$ cat src/rtl/car_sensor_pkg.sv
// Shared sensor-line encodings and crossing descriptors for the parking-lot
// sensor emulator and the detector that consumes its lines.
package car_sensor_pkg;

    localparam logic [1:0] SENS_NONE = 2'b00;
    localparam logic [1:0] SENS_A    = 2'b10;
    localparam logic [1:0] SENS_AB   = 2'b11;
    localparam logic [1:0] SENS_B    = 2'b01;

    typedef enum logic { DIR_ENTER, DIR_EXIT } dir_t;
    typedef enum logic { KIND_CAR, KIND_PED } kind_t;

    typedef enum logic [2:0] {
        S_IDLE,
        S_P1,
        S_P2,
        S_P3,
        S_GAP,
        S_DONE
    } state_t;

    // The first line to be obstructed is the one on the side the object comes from.
    function automatic logic [1:0] lead_pattern(dir_t dir);
        return (dir == DIR_ENTER) ? SENS_A : SENS_B;
    endfunction

    function automatic logic [1:0] trail_pattern(dir_t dir);
        return (dir == DIR_ENTER) ? SENS_B : SENS_A;
    endfunction

endpackage

$ cat src/rtl/car_sensor_emulator_if.sv
// Start handshake and emulated sensor lines between a stimulus controller
// (master) and the sensor emulator (slave).
interface car_sensor_emulator_if;
    logic start;
    logic dir;
    logic kind;
    logic ready;
    logic done;
    logic a;
    logic b;

    modport master (output start, output dir, output kind,
                    input ready, input done, input a, input b);
    modport slave  (input start, input dir, input kind,
                    output ready, output done, output a, output b);
endinterface

$ cat src/rtl/car_sensor_emulator_phase_timer.sv
// Per-state cycle counter: restarts at zero on load and flags the last cycle
// of a window of limit_i cycles.
module phase_timer #(
    parameter int WIDTH = 3
) (
    input  logic             clk,
    input  logic             reset_n,
    input  logic             load_i,
    input  logic             en_i,
    input  logic [WIDTH-1:0] limit_i,
    output logic             expire_o
);

    logic [WIDTH-1:0] count_q;
    logic [WIDTH-1:0] count_d;

    always_comb begin
        count_d = count_q;
        if (load_i) begin
            count_d = '0;
        end else if (en_i) begin
            count_d = count_q + WIDTH'(1);
        end
    end

    always_ff @(posedge clk or negedge reset_n) begin
        if (!reset_n) begin
            count_q <= '0;
        end else begin
            count_q <= count_d;
        end
    end

    assign expire_o = en_i && (count_q == (limit_i - WIDTH'(1)));

endmodule

$ cat src/rtl/car_sensor_emulator.sv
// Drives the a/b photo-sensor lines with the timed pattern of a car or
// pedestrian crossing in the requested direction, one crossing per start.
module car_sensor_emulator
    import car_sensor_pkg::*;
#(
    parameter int PHASE_CYCLES = 4,
    parameter int GAP_CYCLES   = 2
) (
    input  logic                 clk,
    input  logic                 reset_n,
    car_sensor_emulator_if.slave bus
);

    localparam int MAX_CYCLES = (PHASE_CYCLES > GAP_CYCLES) ? PHASE_CYCLES : GAP_CYCLES;
    localparam int CW         = $clog2(MAX_CYCLES + 1);

    state_t         state_q, state_d;
    dir_t           dir_q, dir_d;
    kind_t          kind_q, kind_d;
    logic           ready;
    logic           accept;
    logic           timer_load;
    logic           timer_en;
    logic           timer_expire;
    logic [CW-1:0]  timer_limit;
    logic [1:0]     sens;

    assign ready       = (state_q == S_IDLE) || (state_q == S_DONE);
    assign accept      = bus.start && ready;
    assign timer_en    = (state_q == S_P1) || (state_q == S_P2) ||
                         (state_q == S_P3) || (state_q == S_GAP);
    assign timer_limit = (state_q == S_GAP) ? CW'(GAP_CYCLES) : CW'(PHASE_CYCLES);
    assign timer_load  = (state_d != state_q);

    phase_timer #(.WIDTH(CW)) u_timer (
        .clk      (clk),
        .reset_n  (reset_n),
        .load_i   (timer_load),
        .en_i     (timer_en),
        .limit_i  (timer_limit),
        .expire_o (timer_expire)
    );

    always_comb begin
        state_d = state_q;
        dir_d   = dir_q;
        kind_d  = kind_q;
        if (accept) begin
            dir_d  = dir_t'(bus.dir);
            kind_d = kind_t'(bus.kind);
        end
        case (state_q)
            S_IDLE, S_DONE: state_d = accept ? S_P1 : S_IDLE;
            S_P1: if (timer_expire) state_d = (kind_q == KIND_PED) ? S_GAP : S_P2;
            S_P2: if (timer_expire) state_d = S_P3;
            S_P3: if (timer_expire) state_d = S_GAP;
            S_GAP: if (timer_expire) state_d = S_DONE;
            default: state_d = S_IDLE;
        endcase
    end

    always_ff @(posedge clk or negedge reset_n) begin
        if (!reset_n) begin
            state_q <= S_IDLE;
            dir_q   <= DIR_ENTER;
            kind_q  <= KIND_CAR;
        end else begin
            state_q <= state_d;
            dir_q   <= dir_d;
            kind_q  <= kind_d;
        end
    end

    // Lines decode from registered state only, so reset clears them immediately.
    always_comb begin
        sens = SENS_NONE;
        case (state_q)
            S_P1:    sens = lead_pattern(dir_q);
            S_P2:    sens = SENS_AB;
            S_P3:    sens = trail_pattern(dir_q);
            default: sens = SENS_NONE;
        endcase
    end

    assign bus.a     = sens[1];
    assign bus.b     = sens[0];
    assign bus.ready = ready;
    assign bus.done  = (state_q == S_DONE);

endmodule

$ cat src/flat_wrapper.sv
// flat-port wrapper written by rule: the top's interface ports become plain ports
module car_sensor_emulator_flat import car_sensor_pkg::*;
#(
    parameter int PHASE_CYCLES = 4,
    parameter int GAP_CYCLES   = 2
)
  (clk, reset_n, bus_start, bus_dir, bus_kind, bus_ready, bus_done, bus_a, bus_b);
  car_sensor_emulator_if bus_i ();
  input  logic clk;
  input  logic reset_n;
  input wire logic [$bits(bus_i.start)-1:0] bus_start;
  input wire logic [$bits(bus_i.dir)-1:0] bus_dir;
  input wire logic [$bits(bus_i.kind)-1:0] bus_kind;
  output wire logic [$bits(bus_i.ready)-1:0] bus_ready;
  output wire logic [$bits(bus_i.done)-1:0] bus_done;
  output wire logic [$bits(bus_i.a)-1:0] bus_a;
  output wire logic [$bits(bus_i.b)-1:0] bus_b;
  assign bus_i.start = bus_start;
  assign bus_i.dir = bus_dir;
  assign bus_i.kind = bus_kind;
  assign bus_ready = bus_i.ready;
  assign bus_done = bus_i.done;
  assign bus_a = bus_i.a;
  assign bus_b = bus_i.b;
  car_sensor_emulator #(.PHASE_CYCLES(PHASE_CYCLES), .GAP_CYCLES(GAP_CYCLES)) u_core (.clk(clk), .reset_n(reset_n), .bus(bus_i));
endmodule
$ cat config.mk
export PLATFORM = asap7
export DESIGN_NAME = car_sensor_emulator_flat
export DESIGN_NICKNAME = d
export VERILOG_FILES = /design/src/rtl/car_sensor_pkg.sv /design/src/rtl/car_sensor_emulator_if.sv /design/src/rtl/car_sensor_emulator_phase_timer.sv /design/src/rtl/car_sensor_emulator.sv /design/src/flat_wrapper.sv
export SDC_FILE = /design/constraint.sdc
export NUM_CORES = 1
export LEC_CHECK = 0
export BUFFER_PORTS_ARGS = -buffer_cell BUFx2_ASAP7_75t_R
export CAP_MARGIN = 5
export CORE_AREA = 1 1 5.8 6
export CORNER = WC
export CTS_BUF_LIST = BUFx8_ASAP7_75t_R
export DETAILED_ROUTE_END_ITERATION = 12
export DIE_AREA = 0 0 6.8 7
export PLACE_DENSITY_LB_ADDON = 0.2
export SLEW_MARGIN = 0
export SYNTH_ARGS = -nofsm -noshare
export SYNTH_HDL_FRONTEND = slang
export SYNTH_SLANG_ARGS = --single-unit
$ cat constraint.sdc
# times in ps, capacitances in fF
create_clock -name clk -period 615 [get_ports clk]
set_clock_uncertainty 20 [all_clocks]
set_input_delay 30.75 -clock clk [delete_from_list [all_inputs] [get_ports clk]]
set_output_delay 30.75 -clock clk [all_outputs]
set_load 2 [all_outputs]
==> results.md <==
* Hold Path Class: input pin to flip-flop
* Final WL at 157 um
* Largest net degree at the start of global routing at 14
* Placed inst area at 10.1 um2
* Critical path class: flip-flop to output port
* Endpoint type of the worst setup path: output port
* Placed instance count at 112
* Die Y at 7 um
* Vias in the first global route at 630
* Placer Congestion at 0.480
* Buffers and inverters on the worst path at 2
* Wire per inst at 1.31 um
* DP HPWL at 121 um
* Number of synthesis warnings at 1
* Num ports at 9
* Setup TNS at 0 ps
* CP Cell Sequence: INVx1 > AND3x1 > OA21x2 > BUFx2
* Main flop type after synthesis: DFFASRHQNx1
* Minimum clock period at 430 ps
* Row count at 18
* Vias at 633
* Diodes inserted at 0
* Worst skew pair latency at 58 ps
* Vias per inst at 5.28
* Core Region at 23.1 um2
* Register Area at 3.03 um2
* Non-Filler Instances at 120
* Critical Path RT at 564 ps
* Register bit total from synthesis at 8
* Multi-input logic area at 4.91 um2
* Tot GR Track Use at 0.0455
* Starting Density at 0.368
* Clock tree root buffer cell: BUFx8
* Clock-pin slew on the worst setup and hold paths at 14 ps
* Startpoint Class: flip-flop
* Layout cell share with drive strength beyond 1 at 0.357
* Max-cap check violation count at 0
* First DRT Iteration DRCs at 22
* Pins Over Slew Limit at 0
* Port Buffers at 8
* Final setup vio count at 0
* Final cycle utilization of the critical path at 0.700
* CTS tree: built
* Synth Area per Inst at 0.133 um2
* Outcome: completed
* CTS H-tree depth at 1
* Least-Margin Pin Slew at 169 ps
* Worst-path fanout max at 9
* Setup WS post-layout at 185 ps
* Final ANT Viol Nets at 0
* Critical path arrival at 380 ps
* Grt total ovfl at 0
* Dpl ws at 198 ps
* Syn Std Cell Area at 8.50 um2
* Pleak at 103 nW
* Final nets at 91
* First-pass GRT wire length at 270 um
* Worst path max stage delay at 136 ps
* Most frequent cells in the layout: BUFx2, DFFASRHQNx1, TIEHIx1
* Maximum clock rate at 2.32 GHz
* Post-synthesis sequential area ratio at 0.357
* Slew margin rel. at 0.472
* Chip width at 6.80 um
* Max IR drop VDD at 3.79 mV
* Post-route DRC at 0
* Fillers at 144
* Post_cts resized at 0
* Clock Tree Buf Depth at 2
* Total CTS buffers at 3
* Drt pass-1 iters at 2
* CP top delay family: flip-flops
* Design area at 11.0 um2
* Layout area overhead at 29.8%
* CP max-delay cell: DFFASRHQNx1
* FFs w/ async S/R, synth at 1.00
* Num Clock Sinks at 8
* Power Dens Cells at 9530 nW/um2
* Unrepaired setup endpoints after global routing: no
* Hold Violations, Final at 0
* Final hold slack at 10.8 ps
* Commonest non-fill, non-tap cell in the layout: BUFx2
* Die area at 47.6 um2
* Distinct cell type count after synthesis at 23
* Synth Instances at 64
cell usage after synthesis (3+ instances only):
cell type | count | share of area
INVx1 | 5 | 0.026
DFFASRHQNx1 | 8 | 0.36
XNOR2x2 | 3 | 0.057
AO21x1 | 5 | 0.051
OA21x2 | 3 | 0.036
OAI21x1 | 4 | 0.055
AOI21x1 | 4 | 0.055
OR3x1 | 3 | 0.031
AND3x1 | 5 | 0.051
state kept, by name, indices dropped and copies added, names as in the netlist:
signal                  flops
u_core.dir_q                1
u_core.kind_q               1
u_core.u_timer.count_q      3
u_core.state_q              3
cell families (layout without fill, tap and decap cells):
family          count (synthesis)  in the layout  share of synthesized area
buf+inv                         8             21                     0.0600
simple gates                   26             26                      0.297
compound gates                 18             18                      0.225
xor+xnor                        3              3                     0.0566
flops                           8              8                      0.357
other cells                     1              8                    0.00515
layout make-up:
type,instances,share of cell area
Multi-Input combinational cell,47,0.445
Sequential cell,8,0.275
Tap cell,36,0.0951
Timing Repair Buffer,13,0.0859
Clock buffer,3,0.0476
Tie cell,8,0.0317
Inverter,5,0.0198
power by group:
group	switching [mW]	internal, mW
clock network	0.00412	0.0129
logic	0.0244	0.0327
registers	0.0114	0.0196
worst register-to-register path: cells and delay by family, from the launching register on:
family	cells	stage delay (ps)
flops	1	152
simple gates	2	103
xor+xnor	2	116
metal layers:
| metal | vias up | global-route usage | wire length [um] |
|---|---|---|---|
| M1 | 264 | - | - |
| M2 | 335 | 0.0914 | 55 |
| M3 | 28 | 0.0972 | 86 |
| M4 | 6 | 0.0111 | 9 |
| M5 | 0 | 0.0204 | 5 |
| M6 | 0 | 0 | 0 |
| M7 | - | 0 | 0 |
final timing paths:
kind	from	cells after the start	endpoint	slack, ps
max reg2reg	u_core.state_q[1]$_DFF_PN0_	4	u_core.u_timer.count_q[0]$_DFFE_PN0P_	195
min in group asynchronous	reset_n	4	u_core.kind_q$_DFFE_PN0P_	19
max	u_core.state_q[0]$_DFF_PN0_	4	bus_a	185
min reg2reg	u_core.kind_q$_DFFE_PN0P_	2	u_core.kind_q$_DFFE_PN0P_	104
min	bus_dir	3	u_core.dir_q$_DFFE_PN0P_	11
max in group asynchronous	reset_n	4	u_core.state_q[2]$_DFF_PN0_	540
repair_timing:
action / in CTS / in global routing
hold buffers: 5 / 0
setup buffers: 0 / 0
hold endpoints to repair: 10 / 0
metrics by stage:
step | util | power, mW
finish | 0.478 | 0.105
global placement | 0.439 | 0.0876
floorplan | - | 0.0799
CTS | 0.478 | 0.105
detailed placement | 0.439 | 0.0878
global route | 0.478 | 0.109
Power figures use the tool's default switching activity.
